==> config.mk <==
export PLATFORM = asap7
export DESIGN_NAME = sevenseg_capture
export DESIGN_NICKNAME = d
export VERILOG_FILES = /design/src/rtl/sevenseg_capture.sv
export SDC_FILE = /design/constraint.sdc
export NUM_CORES = 1
export LEC_CHECK = 0
export BUFFER_PORTS_ARGS = -buffer_cell BUFx2_ASAP7_75t_R
export CAP_MARGIN = 20
export CORE_ASPECT_RATIO = 1.2
export CORE_MARGIN = 2
export CORE_UTILIZATION = 40
export CORNER = BC
export DETAILED_ROUTE_END_ITERATION = 10
export PLACE_DENSITY = 0.59
export SLEW_MARGIN = 20
export SYNTH_ARGS = -nofsm -noshare
export SYNTH_HDL_FRONTEND = slang
export SYNTH_SLANG_ARGS = --single-unit
==> constraint.sdc <==
# times in ps, capacitances in fF
create_clock -name clk -period 280 [get_ports clk]
set_clock_uncertainty 10 [all_clocks]
set_input_delay 56 -clock clk [delete_from_list [all_inputs] [get_ports clk]]
set_output_delay 56 -clock clk [all_outputs]
set_load 0.5 [all_outputs]
==> src/rtl/sevenseg_capture.sv <==
`default_nettype none
// ============================================================================
// Module   : sevenseg_capture
// Brief    : Receives a multiplexed seven-segment bus, recovers the four
//            displayed codes and publishes them once stable over frames.
// Revision : 1.0 - initial release
// ============================================================================
module sevenseg_capture #(
    parameter int SETTLE_CYCLES  = 4,
    parameter int MATCH_FRAMES   = 2,
    parameter int TIMEOUT_CYCLES = 1048576
) (
    input  logic        clk,
    input  logic        rst,
    input  logic [6:0]  segments,
    input  logic [3:0]  anodes,
    output logic [15:0] digits,
    output logic        frame_valid,
    output logic        bad_pattern,
    output logic        display_off
);

    localparam int                   c_CNT_W       = $clog2(SETTLE_CYCLES + 1);
    localparam logic [c_CNT_W-1:0]   c_SETTLE_LAST = c_CNT_W'(SETTLE_CYCLES - 1);
    localparam int                   c_MATCH_W     = $clog2(MATCH_FRAMES + 1);
    localparam logic [c_MATCH_W-1:0] c_MATCH_MAX   = c_MATCH_W'(MATCH_FRAMES);
    localparam int                   c_TO_W        = $clog2(TIMEOUT_CYCLES + 1);
    localparam logic [c_TO_W-1:0]    c_TO_MAX      = c_TO_W'(TIMEOUT_CYCLES);

    typedef enum logic [1:0] {
        ST_WAIT   = 2'd0,
        ST_SETTLE = 2'd1,
        ST_HELD   = 2'd2
    } state_t;

    function automatic logic [3:0] f_decode(input logic [6:0] seg);
        case (seg)
            7'b1000000: return 4'h0;
            7'b1111001: return 4'h1;
            7'b0100100: return 4'h2;
            7'b0110000: return 4'h3;
            7'b0011001: return 4'h4;
            7'b0010010: return 4'h5;
            7'b0000010: return 4'h6;
            7'b1111000: return 4'h7;
            7'b0000000: return 4'h8;
            7'b0010000: return 4'h9;
            7'b1111111: return 4'hA;
            7'b0111111: return 4'hB;
            default:    return 4'hF;
        endcase
    endfunction

    logic [3:0]           r_an;
    logic [6:0]           r_seg;
    state_t               r_state;
    state_t               w_state_nxt;
    logic [c_CNT_W-1:0]   r_settle;
    logic [c_CNT_W-1:0]   w_settle_nxt;
    logic                 w_change;
    logic                 w_capture;
    logic                 w_sel_valid;
    logic [1:0]           w_sel_idx;
    logic [3:0]           w_code;
    logic [15:0]          r_buf;
    logic [15:0]          r_prev;
    logic [15:0]          r_digits;
    logic [3:0]           r_mask;
    logic [c_MATCH_W-1:0] r_match;
    logic [c_MATCH_W-1:0] w_match_nxt;
    logic                 w_full;
    logic                 w_publish;
    logic [c_TO_W-1:0]    r_to;
    logic                 r_frame_valid;
    logic                 r_bad;
    logic                 r_off;
    logic                 r_published;

    // The raw bus is compared with its registered copy so the settle count
    // restarts in the same edge that loads the new value.
    assign w_change = ({anodes, segments} != {r_an, r_seg});
    assign w_code   = f_decode(r_seg);
    assign w_full   = &r_mask;

    always_comb begin
        w_sel_valid = 1'b1;
        w_sel_idx   = 2'd0;
        case (r_an)
            4'b1110: w_sel_idx = 2'd0;
            4'b1101: w_sel_idx = 2'd1;
            4'b1011: w_sel_idx = 2'd2;
            4'b0111: w_sel_idx = 2'd3;
            default: w_sel_valid = 1'b0;
        endcase
    end

    always_comb begin
        w_state_nxt  = r_state;
        w_settle_nxt = r_settle;
        w_capture    = 1'b0;
        if (w_change) begin
            w_state_nxt  = ST_SETTLE;
            w_settle_nxt = '0;
        end else if (r_state == ST_SETTLE) begin
            if (r_settle == c_SETTLE_LAST) begin
                w_capture   = w_sel_valid;
                w_state_nxt = w_sel_valid ? ST_HELD : ST_WAIT;
            end else begin
                w_settle_nxt = r_settle + 1'b1;
            end
        end
    end

    always_comb begin
        w_match_nxt = r_match;
        if (r_buf != r_prev) begin
            w_match_nxt = c_MATCH_W'(1);
        end else if (r_match != c_MATCH_MAX) begin
            w_match_nxt = r_match + 1'b1;
        end
    end

    assign w_publish = w_full && (w_match_nxt == c_MATCH_MAX);

    always_ff @(posedge clk) begin
        if (rst) begin
            r_an          <= 4'hF;
            r_seg         <= 7'h7F;
            r_state       <= ST_WAIT;
            r_settle      <= '0;
            r_buf         <= '0;
            r_prev        <= '0;
            r_mask        <= '0;
            r_match       <= '0;
            r_to          <= '0;
            r_digits      <= 16'hAAAA;
            r_frame_valid <= 1'b0;
            r_bad         <= 1'b0;
            r_off         <= 1'b0;
            r_published   <= 1'b0;
        end else begin
            r_an          <= anodes;
            r_seg         <= segments;
            r_state       <= w_state_nxt;
            r_settle      <= w_settle_nxt;
            r_frame_valid <= 1'b0;

            if (w_full) begin
                r_prev  <= r_buf;
                r_match <= w_match_nxt;
                r_mask  <= '0;
                if (w_publish) begin
                    r_digits    <= r_buf;
                    r_published <= 1'b1;
                    if (!r_published || (r_buf != r_digits)) begin
                        r_frame_valid <= 1'b1;
                    end
                end
            end

            // Later assignments win, so a capture re-sets its mask bit even
            // in the cycle a completed frame clears the mask.
            if (w_capture) begin
                r_buf[{w_sel_idx, 2'b00} +: 4] <= w_code;
                r_mask[w_sel_idx]              <= 1'b1;
                r_to                           <= '0;
                r_off                          <= 1'b0;
                if (w_code == 4'hF) begin
                    r_bad <= 1'b1;
                end
            end else if (r_to != c_TO_MAX) begin
                r_to <= r_to + 1'b1;
                if (r_to == c_TO_MAX - 1'b1) begin
                    r_off   <= 1'b1;
                    r_mask  <= '0;
                    r_match <= '0;
                end
            end
        end
    end

    assign digits      = r_digits;
    assign frame_valid = r_frame_valid;
    assign bad_pattern = r_bad;
    assign display_off = r_off;

endmodule
`default_nettype wire

==> asap7_excerpts/config.mk <==
# Some lines of asap7/config.mk
# The design's config.mk overrides what is set with ?=.
export DONT_USE_CELLS          = *x1p*_ASAP7* *xp*_ASAP7*
export DONT_USE_CELLS          += SDF* ICG*
export IO_PLACER_H             ?= M4
export IO_PLACER_V             ?= M5
export PLACE_DENSITY ?= 0.60
export MIN_ROUTING_LAYER       ?= M2
export MIN_CLK_ROUTING_LAYER   ?= M4
export MAX_ROUTING_LAYER       ?= M7
==> asap7_excerpts/tech.lef <==
# Some lines of asap7/lef/asap7_tech_1x_201209.lef
LAYER M2
  TYPE ROUTING ;
  DIRECTION HORIZONTAL ;
  WIDTH 0.018 ;
  PITCH 0.045 0.036 ;
END M2
LAYER M3
  TYPE ROUTING ;
  DIRECTION VERTICAL ;
  PITCH 0.036 ;
  WIDTH 0.018 ;
END M3
LAYER M4
  TYPE ROUTING ;
  DIRECTION HORIZONTAL ;
  PITCH 0.048 ;
  WIDTH 0.024 ;
END M4
LAYER M5
  TYPE ROUTING ;
  DIRECTION VERTICAL ;
  PITCH 0.048 ;
  WIDTH 0.024 ;
END M5
LAYER M6
  TYPE ROUTING ;
  DIRECTION HORIZONTAL ;
  PITCH 0.064 ;
  WIDTH 0.032 ;
END M6
LAYER M7
  TYPE ROUTING ;
  DIRECTION VERTICAL ;
  PITCH 0.064 ;
  WIDTH 0.032 ;
  TYPE ROUTING ;
  DIRECTION VERTICAL ;
END M7
# Some lines of asap7/lef/asap7sc7p5t_28_R_1x_220121a.lef
SITE asap7sc7p5t
  CLASS CORE ;
  SIZE 0.054 BY 0.270 ;
END asap7sc7p5t
==> asap7_excerpts/setRC.tcl <==
# Some lines of asap7/setRC.tcl
# Resistance in kohm and capacitance in fF, per um of wire. Final timing uses extracted values instead.
set_layer_rc -layer M2 -resistance 4.62311E-02 -capacitance 1.84542E-01
set_layer_rc -layer M3 -resistance 3.63251E-02 -capacitance 1.53955E-01
set_layer_rc -layer M4 -resistance 2.03083E-02 -capacitance 1.89434E-01
set_layer_rc -layer M5 -resistance 1.93005E-02 -capacitance 1.71593E-01
set_layer_rc -layer M6 -resistance 1.18619E-02 -capacitance 1.76146E-01
set_layer_rc -layer M7 -resistance 1.25311E-02 -capacitance 1.47030E-01
set_wire_rc -signal -resistance 3.23151E-02 -capacitance 1.73323E-01
set_wire_rc -clock -resistance 5.13971E-02 -capacitance 1.44549E-01
==> asap7_excerpts/cells.lib <==
/* Parts of the Liberty data used for synthesis and timing (excerpt, values as in the source).
   Cells: for some kinds of gate, the type with the most instances after synthesis of run 1. It also
   covers part of the worst setup path after synthesis of run 1. Some of that path's arcs have their
   delay table, with only the index points near the path's slews and loads. All files have the units
   and conditions of the first. Other cells, attributes and tables are omitted. */
/* asap7/lib/NLDM/asap7sc7p5t_INVBUF_RVT_FF_nldm_220122.lib.gz */
library (asap7sc7p5t_INVBUF_RVT_FF_nldm_211120) {
  delay_model : table_lookup;
  capacitive_load_unit (1,ff);
  leakage_power_unit : "1pW";
  time_unit : "1ps";
  voltage_unit : "1V";
  nom_temperature : 0;
  nom_voltage : 0.77;
  operating_conditions (PVT_0P77V_0C) {
    process : 1;
    temperature : 0;
    voltage : 0.77;
  }
  cell (INVx1_ASAP7_75t_R) {
    area : 0.04374;
    leakage_power () {
      value : 32.6162;
    }
    pin (Y) {
      direction : output;
      function : "!A";
    }
    pin (A) {
      direction : input;
      capacitance : 0.683716;
      rise_capacitance : 0.683678;
      fall_capacitance : 0.683716;
    }
  }
}
/* asap7/lib/NLDM/asap7sc7p5t_OA_RVT_FF_nldm_211120.lib.gz */
library (asap7sc7p5t_OA_RVT_FF_nldm_211120) {
  lu_table_template (delay_template_7x7_x1) {
    variable_1 : input_net_transition;
    variable_2 : total_output_net_capacitance;
  }
  cell (OA21x2_ASAP7_75t_R) {
    area : 0.10206;
    pin (Y) {
      direction : output;
      function : "(A1 * B) + (A2 * B)";
      timing () {
        related_pin : "A2";
        timing_sense : positive_unate;
        timing_type : combinational;
        cell_fall (delay_template_7x7_x1) {
          index_1 ("5, 10, 20");
          index_2 ("2.88, 5.76, 11.52");
          values ( \
            "19.3758, 23.4994, 30.7403", \
            "20.7219, 24.8418, 32.0861", \
            "23.7336, 27.8441, 35.063" \
          );
        }
      }
    }
    pin (A1) {
      direction : input;
      capacitance : 0.618357;
      rise_capacitance : 0.61012;
      fall_capacitance : 0.618357;
    }
    pin (A2) {
      direction : input;
      capacitance : 0.64849;
      rise_capacitance : 0.64849;
      fall_capacitance : 0.648421;
    }
    pin (B) {
      direction : input;
      capacitance : 0.636321;
      rise_capacitance : 0.636321;
      fall_capacitance : 0.629252;
    }
  }
}
/* asap7/lib/NLDM/asap7sc7p5t_SIMPLE_RVT_FF_nldm_211120.lib.gz */
library (asap7sc7p5t_SIMPLE_RVT_FF_nldm_250407) {
  lu_table_template (delay_template_7x7) {
    variable_1 : input_net_transition;
    variable_2 : total_output_net_capacitance;
  }
  cell (NAND2x1_ASAP7_75t_R) {
    area : 0.08748;
    cell_leakage_power : 73.0228;
    leakage_power () {
      value : 73.0228;
    }
    pin (Y) {
      direction : output;
      function : "(!A) + (!B)";
    }
    pin (A) {
      direction : input;
      capacitance : 1.07898;
      rise_capacitance : 1.07898;
      fall_capacitance : 1.04531;
    }
    pin (B) {
      direction : input;
      capacitance : 1.08055;
      rise_capacitance : 1.07894;
      fall_capacitance : 1.08055;
    }
  }
  cell (OR4x1_ASAP7_75t_R) {
    area : 0.10206;
    pin (Y) {
      direction : output;
      function : "(A) + (B) + (C) + (D)";
      timing () {
        related_pin : "D";
        timing_sense : positive_unate;
        timing_type : combinational;
        cell_fall (delay_template_7x7) {
          index_1 ("20, 40");
          index_2 ("1.44, 2.88, 5.76");
          values ( \
            "30.6621, 35.3639, 43.2724", \
            "33.0999, 37.8695, 45.8455" \
          );
        }
      }
    }
    pin (A) {
      direction : input;
      capacitance : 0.65693;
      rise_capacitance : 0.65693;
      fall_capacitance : 0.65538;
    }
    pin (B) {
      direction : input;
      capacitance : 0.613645;
      rise_capacitance : 0.602144;
      fall_capacitance : 0.613645;
    }
    pin (C) {
      direction : input;
      capacitance : 0.612334;
      rise_capacitance : 0.599666;
      fall_capacitance : 0.612334;
    }
    pin (D) {
      direction : input;
      capacitance : 0.630443;
      rise_capacitance : 0.61667;
      fall_capacitance : 0.630443;
    }
  }
  cell (OR4x2_ASAP7_75t_R) {
    area : 0.11664;
    pin (Y) {
      direction : output;
      function : "(A) + (B) + (C) + (D)";
      timing () {
        related_pin : "C";
        timing_sense : positive_unate;
        timing_type : combinational;
        cell_fall (delay_template_7x7) {
          index_1 ("5, 10, 20, 40");
          index_2 ("1.44, 2.88, 5.76");
          values ( \
            "31.1404, 34.4198, 39.6615", \
            "32.0426, 35.3186, 40.5636", \
            "33.772, 37.0467, 42.2917", \
            "37.1491, 40.4303, 45.6838" \
          );
        }
      }
    }
    pin (A) {
      direction : input;
      capacitance : 0.656953;
      rise_capacitance : 0.656953;
      fall_capacitance : 0.655805;
    }
    pin (B) {
      direction : input;
      capacitance : 0.61397;
      rise_capacitance : 0.602273;
      fall_capacitance : 0.61397;
    }
    pin (C) {
      direction : input;
      capacitance : 0.611683;
      rise_capacitance : 0.599487;
      fall_capacitance : 0.611683;
    }
    pin (D) {
      direction : input;
      capacitance : 0.629715;
      rise_capacitance : 0.616013;
      fall_capacitance : 0.629715;
    }
  }
  cell (OR5x2_ASAP7_75t_R) {
    area : 0.13122;
    pin (Y) {
      direction : output;
      function : "(A) + (B) + (C) + (D) + (E)";
      timing () {
        related_pin : "B";
        timing_sense : positive_unate;
        timing_type : combinational;
        cell_fall (delay_template_7x7) {
          index_1 ("20, 40");
          index_2 ("1.44, 2.88, 5.76, 11.52");
          values ( \
            "37.9068, 41.4864, 47.2114, 56.443", \
            "42.3156, 45.8926, 51.5983, 60.8476" \
          );
        }
      }
    }
    pin (A) {
      direction : input;
      capacitance : 0.567263;
      rise_capacitance : 0.567263;
      fall_capacitance : 0.565762;
    }
    pin (B) {
      direction : input;
      capacitance : 0.522543;
      rise_capacitance : 0.511176;
      fall_capacitance : 0.522543;
    }
    pin (C) {
      direction : input;
      capacitance : 0.520554;
      rise_capacitance : 0.508496;
      fall_capacitance : 0.520554;
    }
    pin (D) {
      direction : input;
      capacitance : 0.52043;
      rise_capacitance : 0.507623;
      fall_capacitance : 0.52043;
    }
    pin (E) {
      direction : input;
      capacitance : 0.562403;
      rise_capacitance : 0.54886;
      fall_capacitance : 0.562403;
    }
  }
}
/* asap7/lib/NLDM/asap7sc7p5t_SEQ_RVT_FF_nldm_220123.lib */
library (asap7sc7p5t_SEQ_RVT_FF_nldm_220123) {
  lu_table_template (delay_template_7x7) {
    variable_1 : input_net_transition;
    variable_2 : total_output_net_capacitance;
  }
  cell (DFFHQNx1_ASAP7_75t_R) {
    area : 0.2916;
    leakage_power () {
      value : 150.698;
    }
    pin (QN) {
      direction : output;
      function : "IQN";
      timing () {
        related_pin : "CLK";
        timing_sense : non_unate;
        timing_type : rising_edge;
        cell_fall (delay_template_7x7) {
          index_1 ("5, 10, 20");
          index_2 ("1.44, 2.88, 5.76");
          values ( \
            "35.789, 41.5655, 50.4255", \
            "37.3171, 43.095, 51.954", \
            "40.0331, 45.8049, 54.6668" \
          );
        }
      }
    }
    pin (CLK) {
      direction : input;
      capacitance : 0.52201;
      rise_capacitance : 0.517449;
      fall_capacitance : 0.52201;
    }
    pin (D) {
      direction : input;
      capacitance : 0.62135;
      rise_capacitance : 0.62135;
      fall_capacitance : 0.619256;
    }
    ff (IQN,IQNN) {
      clocked_on : "CLK";
      next_state : "!D";
    }
  }
}
# Word-level counts from Yosys, hierarchy flattened
# Cells that the tools add are included.
[totals]
output_inout_bits = 19
reg_bits = 95
in_bits = 13
wordCells = 95
[op_classes]
magnitude_cmp = 2
n_reduce_logical = 18
muxes = 25
bitwise_logic = 4
n_eq_ne = 25
n_addsub = 4
n_shift = 2
[op_table]
columns = ["cell", "n"]
rows = [
  ["$pmux W4 S12", 1],
  ["$ne A16 B16 Y1", 2],
  ["$eq A7 B7 Y1 const B", 4],
  ["$add A21 B1 Y21 const B", 1],
  ["$eq A21 B20 Y1 const B", 1],
  ["$eq A7 B5 Y1 const B", 3],
  ["$eq A7 B6 Y1 const B", 3],
  ["$ne A21 B21 Y1 const B", 1],
  ["$mux W4", 5],
  ["$bwmux W16", 1],
  ["$eq A4 B4 Y1 const B", 4],
  ["$shift A4 B6 Y16 const A", 1],
  ["$shiftx A4 B6 Y16", 1],
  ["$mux W2", 7],
  ["$ne A11 B11 Y1", 1],
  ["$reduce_and A2 Y1", 5],
  ["$mux W1", 9],
  ["$eq A7 B2 Y1 const B", 1],
  ["$logic_not A7 Y1", 1],
  ["$neg A4 Y6", 1],
  ["$pmux W2 S3", 1],
  ["$reduce_and A5 Y1", 1],
  ["$eq A4 B3 Y1 const B", 1],
  ["$or A4 B4 Y4", 1],
  ["18 further kinds", 23],
]

# Depth between registers and ports, before layout
# Gate-level depths: netlist of run 1.
[depth]
depth_word = 8
depth_mapped = 8
ltp_nobuf = 6

# Worst setup path before layout of run 1
# Ideal clock, no wire load.
[synth_timing]
path_type = "reg-to-reg"
from = "reg r_to[1]"
to = "reg r_match[0]"
path_buffers = 0
arrival_ps = 250.4
setup_time_ps = 10.1
setup_slack_ps = 9.5
t_required_ps = 259.9
stages_incl_launch_ff = 7
cell_sequence = "DFFHQNx1 -> OR5x2 -> OR4x2 -> OR4x2 -> OR4x1 -> OA21x2 -> OA211x2"
[synth_between]
elab_chain_len = 4
[synth_lines]
columns = ["element", "line_no", "text"]
rows = [
  ["from (decl)", "73", "logic [c_TO_W-1:0] r_to;"],
  ["from (signal assigned)", "172", "r_to <= r_to + 1'b1;"],
  ["$eq A21 B20 Y1", "173", "if (r_to == c_TO_MAX - 1'b1) begin"],
  ["$mux W2", "173", ""],
  ["$mux W2 (*)", "171", "end else if (r_to != c_TO_MAX) begin"],
  ["$mux W2 (*)", "163", "if (w_capture) begin"],
  ["to (signal assigned)", "150", "r_match <= w_match_nxt;"],
  ["to (decl)", "69", "logic [c_MATCH_W-1:0] r_match;"],
]
# Every way passes the cells marked *; elsewhere a longest branch is shown, timed or not.
# A chain may end at the register's enable or synchronous reset.

# Worst setup path after layout of run 1
[layout_timing]
from = "reg r_mask[1]"
to = "reg r_digits[12] (netlist: digits[12])"
[layout_between]
elab_chain_len = 3
[layout_lines]
columns = ["element", "line_no", "text"]
rows = [
  ["from (decl)", "68", "logic [3:0] r_mask;"],
  ["from (signal assigned)", "133", "r_mask <= '0;"],
  ["from (signal assigned)", "151", "r_mask <= '0;"],
  ["from (signal, indexed assignment)", "165", "r_mask[w_sel_idx] <= 1'b1;"],
  ["$reduce_and A4 Y1", "83", "assign w_full = &r_mask;"],
  ["$logic_and A1 B1 Y1", "123", "assign w_publish = w_full && (w_match_nxt == c_MATCH_MAX);"],
  ["$reduce_and A5 Y1 (no source line) (*)", "-", ""],
  ["to (signal assigned)", "153", "r_digits <= r_buf;"],
  ["to (decl)", "67", "logic [15:0] r_digits;"],
]
# Marked as above.

# Use of the excerpt's cells after synthesis of run 1
[synth_cell_usage]
columns = ["cell", "n", "total_area_um2"]
rows = [
  ["DFFHQNx1", 95, 27.702],
  ["INVx1", 57, 2.493],
  ["NAND2x1", 56, 4.899],
  ["OR4x1", 21, 2.143],
  ["OA21x2", 6, 0.612],
  ["OR4x2", 2, 0.233],
  ["OR5x2", 1, 0.131],
  ["types not in the excerpt (25)", 279, 30.195],
  ["all cells", 517, 68.409],
]

# Cell delays on the worst setup path before layout of run 1
# Ideal clock, no wire load.
[synth_launch]
path_type = "reg-to-reg"
launch_clock_arrival_ps = 0.0
[synth_arcs]
columns = ["cell", "arc", "edge_in_out", "in_slew_ps", "load_cap_fF", "arc_delay_ps"]
rows = [
  ["DFFHQNx1", "CLK to QN", "rise to fall", 0.0, 3.86, 43.0],
  ["OR5x2", "B to Y", "fall to fall", 29.3, 4.17, 46.1],
  ["OR4x2", "C to Y", "fall to fall", 21.5, 3.56, 38.5],
  ["OR4x2", "C to Y", "fall to fall", 17.8, 4.79, 40.2],
  ["OR4x1", "D to Y", "fall to fall", 20.9, 1.65, 31.4],
  ["OA21x2", "A2 to Y", "fall to fall", 14.8, 3.44, 23.0],
  ["OA211x2", "C to Y", "fall to fall", 13.5, 0.62, 28.2],
]
[synth_capture]
arrival_ps = 250.4
t_required_ps = 259.9
setup_slack_ps = 9.5

==> results.py, run 1 <==
metrics = {
    "yosys": {
        "syn_area_um2": 68.41,
        "ys_seq_elements": 95,
        "synth_cell_type_count": 32,
        "yosysWarnings": 1,
        "synth_nets": 530,
        "synth_comb_area_leader": "simple AND/OR/NAND/NOR gates",
        "synth-xor-area-share_pct": 7.971,
        "ys_seq_area_share_pct": 40.49,
        "synth-compound-area-share_pct": 15.98,
        "synth-simple-area-share_pct": 29.03,
        "syn_avg_cell_area_um2": 0.1323,
        "synthAdderAreaFrac_pct": 0,
        "synth_cells": 517,
    },
    "placement": {
        "post-place-ws_ps": 1.837,
        "gp_congestion": 0.5534,
        "hpwl_um": 946.9,
        "dpl_cell_area_um2": 74.10,
        "numPortBuffers": 31,
    },
    "clock_network": {
        "hold_buffers": 0,
        "cts_setup_buffers": 0,
        "insertion_delay_ps": 50,
        "cts_resized": 0,
        "htree_levels": 3,
        "clockRootBuffer": "BUFx4",
        "cts_buffers": 9,
        "cts_sinks": 95,
        "clk_pin_slew_ps": 22,
        "cts_tree": "done",
        "cts_max_path_buffers": 2,
    },
    "global_routing": {
        "grt_max_degree": 40,
        "grt_usage_pct": 5.434,
        "overflow": 0,
        "grt_pass1_vias": 4207,
        "grt_pass1_wl_mm": 2.087,
    },
    "setup_path": {
        "cp_max_fo": 34,
        "crit_chain": "OR4x1, OR4x1, OR4x1, OR5x1, BUFx6f, NAND2x1, OA211x2",
        "arrival_ps": 290,
        "endpoint_kind": "register",
        "r2r-end": "digits[12]$_SDFFE_PP0P_",
        "cp_slowest_cell": "DFFHQNx1",
        "r2r_start": "r_mask[1]$_SDFF_PP0_",
        "rrSetupSlack_ps": 23,
        "critPathTopFamily": "simple AND/OR/NAND/NOR gates",
        "slowest_delay_ps": 48,
        "crit_buf_inv": 1,
        "critPathRequiredTime_ps": 312,
        "crit_path_start": "r_mask[1]$_SDFF_PP0_",
        "cpMostUsedCell": "OR4x1",
        "start_kind": "register",
        "worstSetupPathType": "reg -> reg",
        "r2r_cells": 7,
    },
    "outcome": {
        "status": "finished clean",
    },
    "timing": {
        "tightest_slew_ps": 69.09,
        "fmax_ghz": 3.886,
        "worst_slew_margin_rel_pct": 78.41,
        "rsz0062_at_grt": "false",
        "finalSetupViolCount": 0,
        "final.setup.worst_slack_ps": 22.64,
        "slew_violations": 0,
        "fin_tns_setup_ps": 0,
        "finalCritPeriodShare_pct": 91.92,
        "fin_crit_ps": 257.4,
        "hold_viol_final": 0,
    },
    "job": {
        "drv_cap": 0,
    },
    "power": {
        "switching_power_uw": 222.7,
        "pwr-share-clk_pct": 37.2,
        "finalPower_uw": 932.9,
        "p_int_uw": 710.1,
        "ir_worst_vdd_v": 0.003247,
        "power.density_nw_per_um2": 12260,
        "comb_power_share_pct": 7.5,
        "p_leak_uw": 0.05220,
        "p_seq_share_pct": 55.3,
        "swShare_pct": 23.87,
    },
    "hold_path": {
        "hold_class": "in -> reg",
        "whs_endpoint": "r_an[3]$_SDFF_PP1_",
        "hold_path_depth": 2,
        "hold_path_startpoint": "anodes[3]",
    },
    "finish": {
        "postLayoutCellArea_um2": 76.09,
        "syn_to_final_growth_pct": 11.23,
        "nFillCells": 827,
        "antenna_cells": 0,
        "nets": 570,
        "post-route-util_pct": 45.62,
        "drive_gt1_share_pct": 36.12,
    },
    "die": {
        "start_util_pct": 41.01,
        "die_width_um": 15.94,
        "rows": 52,
        "dieArea_um2": 292.1,
        "core_area_um2": 166.8,
        "die_h_um": 18.33,
        "pin_count": 32,
    },
    "drt": {
        "postRouteWirelength_mm": 1.277,
        "viasPerCell": 6.899,
        "routedWlPerCell_um": 1.917,
        "drtIter0Drc": 139,
        "drc_errors": 0,
        "postRouteAntennaNets": 0,
        "first_pass_iters": 4,
        "vias": 4595,
    },
}
-- worst register-to-register path, stage by stage (launching register included) --
cell and delay [ps]:
DFFHQNx1 48, OR4x1 33, OR4x1 25, OR4x1 29, OR5x1 35, BUFx6f 27
NAND2x1 23, OA211x2 20
-- cells by family after synthesis --
kind of cell | after synthesis
and+or+nand+nor | 213
DFF | 95
xor gates and xnor gates | 34
AOI/OAI and AO/OA | 91
buffers and inverters | 84
-- layout by cell type (no fill, tap or decap), drive strengths merged, types with 18 or more instances in the layout --
cell,n
OR3,26
OA211,40
XOR2,18
NAND2,56
BUF,69
INV,60
OR4,23
OR2,30
DFFHQN,95
AND3,30
-- layer usage --
metal  GRT usage, %  up-vias  share of wire [%]  wire length (um)
M1                -     1866                  -                 -
M2            12.84     2493                 43               548
M3            10.30      216                 48               608
M4            1.713       20                7.5                96
M5            1.691        0                1.8                23
M6                0        0                  0                 0
M7                0        -                  0                 0
-- power by group through the flow --
stage                     Combinational, uW  Sequential [uW]  Clock (uW)
after floorplan                        57.4              535           0
after global placement                 69.1              537           0
after detailed placement               69.5              537           0
after CTS                              69.7              516         352
after global routing                   72.8              516         367
final                                  69.7              516         347
-- Yosys cell counts --
| cell type | number | area (um2) |
|---|---|---|
| OR2x4 | 4 | 0.4666 |
| AOI22x1 | 2 | 0.2916 |
| DFFHQNx1 | 95 | 27.70 |
| OR3x4 | 4 | 0.5249 |
| AND5x1 | 6 | 0.6998 |
| AND3x1 | 30 | 2.624 |
| AND4x1 | 11 | 1.123 |
| OR3x1 | 22 | 1.925 |
| OR4x1 | 21 | 2.143 |
| AOI21x1 | 3 | 0.3499 |
| OR2x2 | 26 | 2.274 |
| AO32x1 | 1 | 0.1166 |
| AND2x2 | 13 | 1.137 |
| XNOR2x2 | 16 | 2.566 |
| OR5x1 | 4 | 0.4666 |
| OAI21x1 | 7 | 0.8165 |
| OA211x2 | 40 | 4.666 |
| INVx1 | 57 | 2.493 |
| NOR3x1 | 1 | 0.1604 |
| XOR2x2 | 18 | 2.887 |
| NOR2x1 | 12 | 1.050 |
| AO222x2 | 1 | 0.1750 |
| AOI211x1 | 7 | 1.225 |
| AO22x1 | 8 | 1.050 |
| OR5x2 | 1 | 0.1312 |
| BUFx2 | 27 | 1.968 |
| NAND2x1 | 56 | 4.899 |
| OR4x2 | 2 | 0.2333 |
| AO221x1 | 1 | 0.1458 |
| AO21x1 | 12 | 1.050 |
| OAI22x1 | 3 | 0.4374 |
| OA21x2 | 6 | 0.6124 |
-- area by class of cell --
type | instances | area (um2) | share of cell area (%)
inverter | 57 | 2.493 | 3.276
clock buffer | 13 | 1.735 | 2.280
timing repair buffer | 56 | 4.622 | 6.074
clock inverter | 3 | 0.2624 | 0.3449
multi-input combinational | 338 | 36.25 | 47.63
sequential | 95 | 27.70 | 36.41
tap | 104 | 3.033 | 3.985
-- worst max-delay path by stage --
stage,slack (ps),cells after the start,end
global route,18,7,digits[12]$_SDFFE_PP0P_
floorplan,10,6,r_match[0]$_SDFF_PP0_
global placement,5,7,r_buf[11]$_SDFFE_PP0P_
detailed placement,2,7,r_buf[8]$_SDFFE_PP0P_
CTS,24,7,r_to[18]$_SDFFE_PP0P_
finish,23,7,digits[12]$_SDFFE_PP0P_
-- metrics by stage --
step	hold slack [ps]	std cells
3_3_place_gp	27.77	650
4_1_cts	8.592	666
3_5_place_dp	28.58	650
6_report	10.52	666
5_1_grt	6.972	666
2_1_floorplan	26.51	517
-- state kept, by name (all words and copies together) (netlist names) --
name / count
r_match: 2
r_seg: 7
bad_pattern: 1
r_mask: 4
r_settle: 3
r_state: 2
r_published: 1
r_an: 4
r_to: 21
frame_valid: 1
display_off: 1
r_buf: 16
r_prev: 16
digits: 16
(Power assumes the default switching activity.)
==> run 2, diff against run 1 <==
--- a/config.mk
+++ b/config.mk
@@ -13,4 +13,5 @@
 export CORNER = BC
 export DETAILED_ROUTE_END_ITERATION = 10
+export MAX_ROUTING_LAYER = M5
 export PLACE_DENSITY = 0.59
 export SLEW_MARGIN = 20
==> constraint.sdc (replaced) <==
# times in ps, capacitances in fF
create_clock -name clk -period 280 [get_ports clk]
set_clock_uncertainty 10 [all_clocks]
set_input_delay 28 -clock clk [delete_from_list [all_inputs] [get_ports clk]]
set_output_delay 28 -clock clk [all_outputs]
set_load 0.5 [all_outputs]
==> run 2 against run 1 <==
Setup slack lost 1.1 ps. Non-clock buffer count grew 20. Routed wire length shrank 0.39%. Utilization grew 1.0 points. Hold slack lost 4.7 ps. Sequential power is essentially flat. Register-to-register slack is essentially flat. Cell count grew 3.0%. Sequential share of layout area shrank 0.82 points. Total power grew 6.7%. Largest power group unchanged. Highest routed layer unchanged.
==> results.py, run 2 (synthesis gave the netlist of run 1 again) <==
metrics = {
    "outcome": {
        "status": "finished clean",
    },
    "setup_path": {
        "cp_max_fo": 5,
        "critPathRequiredTime_ps": 311,
        "critPathTopFamily": "simple AND/OR/NAND/NOR gates",
        "crit_chain": "OR5x2, OR4x2, OR4x2, BUFx3, OR3x4, NAND2x1, AND3x1",
        "arrival_ps": 289,
        "endpoint_kind": "register",
        "cp_slowest_cell": "DFFHQNx1",
        "cpMostUsedCell": "OR4x2",
        "start_kind": "register",
        "crit_buf_inv": 1,
        "worstSetupPathType": "reg -> reg",
        "slowest_delay_ps": 46,
    },
    "timing": {
        "rsz0062_at_grt": "false",
        "fin_tns_setup_ps": 0,
        "fmax_ghz": 3.869,
        "fin_crit_ps": 258.5,
        "finalSetupViolCount": 0,
        "slew_violations": 0,
        "finalCritPeriodShare_pct": 92.31,
        "hold_viol_final": 0,
        "tightest_slew_ps": 67.84,
        "final.setup.worst_slack_ps": 21.53,
        "worst_slew_margin_rel_pct": 78.80,
    },
    "drt": {
        "postRouteAntennaNets": 0,
        "postRouteWirelength_mm": 1.272,
        "drc_errors": 0,
        "routedWlPerCell_um": 1.854,
        "viasPerCell": 6.557,
        "drtIter0Drc": 118,
        "first_pass_iters": 4,
        "vias": 4498,
    },
    "power": {
        "p_leak_uw": 0.05297,
        "power.density_nw_per_um2": 12780,
        "ir_worst_vdd_v": 0.003726,
    },
    "global_routing": {
        "grt_pass1_wl_mm": 2.057,
        "grt_max_degree": 38,
        "grt_usage_pct": 6.982,
        "grt_pass1_vias": 4232,
        "overflow": 0,
    },
    "finish": {
        "syn_to_final_growth_pct": 13.79,
        "drive_gt1_share_pct": 38.32,
        "antenna_cells": 0,
        "final_cell_mix": "DFFHQNx1 (95), INVx1 (57), NAND2x1 (56), BUFx2 (55), OA211x2 (40)",
        "nFillCells": 820,
        "nets": 590,
        "largest-register": "r_to",
        "mostFrequentLayoutCell": "DFFHQNx1",
        "largest_reg_flops": 21,
    },
    "clock_network": {
        "cts_tree": "done",
        "clk_pin_slew_ps": 21,
        "hold_buffers": 23,
        "cts_sinks": 95,
        "cts_resized": 0,
        "cts_buffers": 9,
        "cts_max_path_buffers": 2,
        "htree_levels": 3,
        "clockRootBuffer": "BUFx4",
        "insertion_delay_ps": 51,
        "cts_setup_buffers": 0,
    },
    "die": {
        "dieArea_um2": 292.1,
        "die_width_um": 15.94,
        "start_util_pct": 41.01,
        "pin_count": 32,
        "die_h_um": 18.33,
        "rows": 52,
        "core_area_um2": 166.8,
    },
    "placement": {
        "hpwl_um": 948.5,
        "numPortBuffers": 31,
        "post-place-ws_ps": 17.70,
        "gp_congestion": 0.5966,
    },
    "hold_path": {
        "hold_class": "in -> reg",
    },
    "job": {
        "drv_cap": 0,
    },
}
run 2: final cells by class:
type	instances	area, um2	share of cell area, %
repair buffers	76	5.919	7.604
well taps	104	3.033	3.896
clock buffers	15	2.333	2.997
clock inverters	1	0.1166	0.1498
inverters	57	2.493	3.203
multi-input cells	338	36.25	46.56
flip-flops and latches	95	27.70	35.59
run 2: per-layer routing:
metal | GRT usage [%] | vias up | routed length, um
M7 | - | - | 0
M6 | - | 0 | 0
M5 | 1.554 | 0 | 22
M4 | 1.302 | 20 | 71
M3 | 10.65 | 139 | 632
M2 | 12.53 | 2433 | 545
M1 | - | 1906 | -
run 2: worst paths after layout:
check                           slack [ps]  cells past startpoint                      from                        to
worst min register to register          29                      1  r_published$_SDFFE_PP0P_  r_published$_SDFFE_PP0P_
worst max register to register          22                      7      r_to[3]$_SDFFE_PP0P_     r_to[18]$_SDFFE_PP0P_
worst min-delay path                     6                      4                       rst   r_state[1]$_SDFFE_PP0P_
worst max-delay path                    22                      7      r_to[3]$_SDFFE_PP0P_     r_to[18]$_SDFFE_PP0P_
run 2: through the flow:
stage / utilization [%] / cell area (um2) / power, uW / hold WS, ps / cells
finish: 46.67 / 77.84 / 995.0 / 5.861 / 686
global placement: 44.20 / 73.72 / 605.6 / 27.77 / 647
global route: 46.67 / 77.84 / 1019 / 4.775 / 686
floorplan: - / 68.41 / 592.3 / 23.24 / 517
CTS: 46.67 / 77.84 / 999.3 / 3.991 / 686
detailed placement: 44.20 / 73.72 / 606.4 / 28.27 / 647
run 2: where the power goes:
group	leakage [uW]	total, uW	internal, uW	switching, uW
combinational	0.0358	77.4	39.9	37.4
sequential	0.0150	515	511	4.15
clock	0.00214	403	221	182
total	0.0530	995	771	224
run 2: worst reg2reg max path: stages (launching register included):
cell and delay [ps]:
DFFHQNx1 46, OR5x2 42, OR4x2 38, OR4x2 36, BUFx3 18, OR3x4 35, NAND2x1 9, AND3x1 19
==> run 3, diff against run 2 <==
==> constraint.sdc (replaced) <==
# times in ps, capacitances in fF
create_clock -name clk -period 280 [get_ports clk]
set_clock_uncertainty 10 [all_clocks]
set_input_delay 56 -clock clk [delete_from_list [all_inputs] [get_ports clk]]
set_output_delay 56 -clock clk [all_outputs]
set_load 0.5 [all_outputs]
==> run 3 against run 2 <==
Global-route usage barely moved. Utilization is 1.0 points lower. Total power shrank 5.3%. Critical path depth stayed put. Setup slack lost 0.19 ps. Maximum frequency is essentially flat. Cell count down 3.1%. Sequential share of layout area is 0.80 points higher. Hold slack improved by 5.3 ps. Die area unchanged. Largest power group unchanged. Highest routed layer unchanged.
==> results.py, run 3 (synthesis gave the netlist of run 1 again) <==
metrics = {
    "job": {
        "drv_cap": 0,
    },
    "global_routing": {
        "grt_pass1_wl_mm": 2.056,
        "overflow": 0,
        "grt_max_degree": 40,
        "grt_usage_pct": 6.996,
        "grt_pass1_vias": 4280,
    },
    "setup_path": {
        "cpMostUsedCell": "OR4x1",
        "arrival_ps": 290,
        "critPathRequiredTime_ps": 311,
        "start_kind": "register",
        "rrSetupSlack_ps": 21,
        "worstSetupPathType": "reg -> reg",
        "cp_max_fo": 34,
        "critPathTopFamily": "simple AND/OR/NAND/NOR gates",
        "crit_path_start": "r_mask[0]$_SDFF_PP0_",
        "endpoint": "digits[12]$_SDFFE_PP0P_",
        "endpoint_kind": "register",
        "worst-path-stages": 7,
        "crit_buf_inv": 1,
        "r2r_cells": 7,
        "slowest_delay_ps": 48,
        "crit_chain": "OR4x1, OR4x1, OR4x1, OR5x1, BUFx6f, NAND2x1, OA211x2",
        "cp_slowest_cell": "DFFHQNx1",
        "r2r-end": "digits[12]$_SDFFE_PP0P_",
        "r2r_start": "r_mask[0]$_SDFF_PP0_",
    },
    "placement": {
        "dp.cells": 650,
        "post-place-ws_ps": 1.591,
        "numPortBuffers": 31,
        "hpwl_um": 937.4,
        "gp_congestion": 0.6130,
    },
    "clock_network": {
        "cts_buffers": 9,
        "hold_buffers": 0,
        "clockRootBuffer": "BUFx4",
        "cts_tree": "done",
        "cts_max_path_buffers": 2,
        "insertion_delay_ps": 49,
        "clk_pin_slew_ps": 21,
        "cts_sinks": 95,
        "cts_setup_buffers": 0,
        "htree_levels": 3,
        "cts_resized": 0,
    },
    "timing": {
        "fmax_ghz": 3.866,
        "worst_slew_margin_rel_pct": 79.10,
        "holdWs_ps": 11.13,
        "slew_violations": 0,
        "fin_tns_setup_ps": 0,
        "fin_crit_ps": 258.7,
        "finalCritPeriodShare_pct": 92.38,
        "hold_viol_final": 0,
        "finalSetupViolCount": 0,
        "tightest_slew_ps": 66.89,
        "final.setup.worst_slack_ps": 21.34,
        "rsz0062_at_grt": "false",
    },
    "die": {
        "die_h_um": 18.33,
        "dieArea_um2": 292.1,
        "start_util_pct": 41.01,
        "core_area_um2": 166.8,
        "pin_count": 32,
        "rows": 52,
        "die_width_um": 15.94,
    },
    "finish": {
        "largest_reg_flops": 21,
        "final_cell_mix": "DFFHQNx1 (95), INVx1 (57), NAND2x1 (56), OA211x2 (40), BUFx2 (33)",
        "antenna_cells": 0,
        "syn_to_final_growth_pct": 11.30,
        "nets": 570,
        "nFillCells": 850,
        "drive_gt1_share_pct": 36.01,
        "stdcell_count": 665,
        "mostFrequentLayoutCell": "DFFHQNx1",
        "largest-register": "r_to",
    },
    "outcome": {
        "status": "finished clean",
    },
    "drt": {
        "dr.max_layer_used": "M5",
        "routedWlPerCell_um": 1.902,
        "drc_errors": 0,
        "viasPerCell": 6.753,
        "postRouteWirelength_mm": 1.265,
        "m3WireLength_um": 602,
        "first_pass_iters": 4,
        "wl_m2_um": 558,
        "vias": 4491,
        "drtIter0Drc": 148,
        "postRouteAntennaNets": 0,
        "wl_m4_um": 80,
    },
    "hold_path": {
        "hold_class": "in -> reg",
    },
    "power": {
        "p_leak_uw": 0.05229,
        "power.density_nw_per_um2": 12380,
        "ir_worst_vdd_v": 0.003608,
    },
}
run 3: cell count changes in the layout (fill, tap and decap cells not counted):
cell,delta
INVx3,+1
BUFx4f,-2
BUFx6f,+2
BUFx12,+1
BUFx24,-1
BUFx2,-22
BUFx3,+1
INVx6,-1
run 3: layout make-up:
cell class | instances | area [um2] | share of cell area [%]
clock buffer | 14 | 1.968 | 2.585
clock inverter | 1 | 0.07290 | 0.09575
inverter | 57 | 2.493 | 3.275
multi-input combinational | 338 | 36.25 | 47.61
sequential | 95 | 27.70 | 36.38
tap | 104 | 3.033 | 3.983
timing repair buffer | 56 | 4.622 | 6.070
run 3: routing by layer:
| metal | up-vias | global-route usage [%] |
|---|---|---|
| M7 | - | - |
| M6 | 0 | - |
| M5 | 0 | 1.677 |
| M4 | 19 | 1.563 |
| M3 | 161 | 10.38 |
| M2 | 2446 | 12.58 |
| M1 | 1865 | - |
run 3: metrics by stage:
stage | utilization [%] | power [uW] | instance area [um2]
after floorplan | - | 592.3 | 68.41
after global placement | 44.42 | 606.0 | 74.10
after detailed placement | 44.42 | 606.6 | 74.10
after CTS | 45.65 | 945.4 | 76.14
after global routing | 45.65 | 963.9 | 76.14
final | 45.65 | 942.2 | 76.14
run 3: how the worst min path moves through the flow:
stage | from | to | slack [ps] | depth (start not counted)
2_1_floorplan | r_published$_SDFFE_PP0P_ | r_published$_SDFFE_PP0P_ | 27 | 1
3_3_place_gp | r_published$_SDFFE_PP0P_ | r_published$_SDFFE_PP0P_ | 28 | 1
3_5_place_dp | r_published$_SDFFE_PP0P_ | r_published$_SDFFE_PP0P_ | 28 | 1
4_1_cts | segments[0] | r_seg[0]$_SDFF_PP1_ | 9 | 2
5_1_grt | segments[1] | r_seg[1]$_SDFF_PP1_ | 8 | 2
6_report | segments[0] | r_seg[0]$_SDFF_PP1_ | 11 | 2
run 3: worst reg2reg max path, stage by stage (launching register included):
cell and delay [ps]:
DFFHQNx1 48, OR4x1 32, OR4x1 25, OR4x1 29, OR5x1 35, BUFx6f 26, NAND2x1 26, OA211x2 21
run 3: where the power goes:
part           internal [uW]  switching (uW)
sequential               511            5.18
clock                    183             173
combinational           34.6            34.9
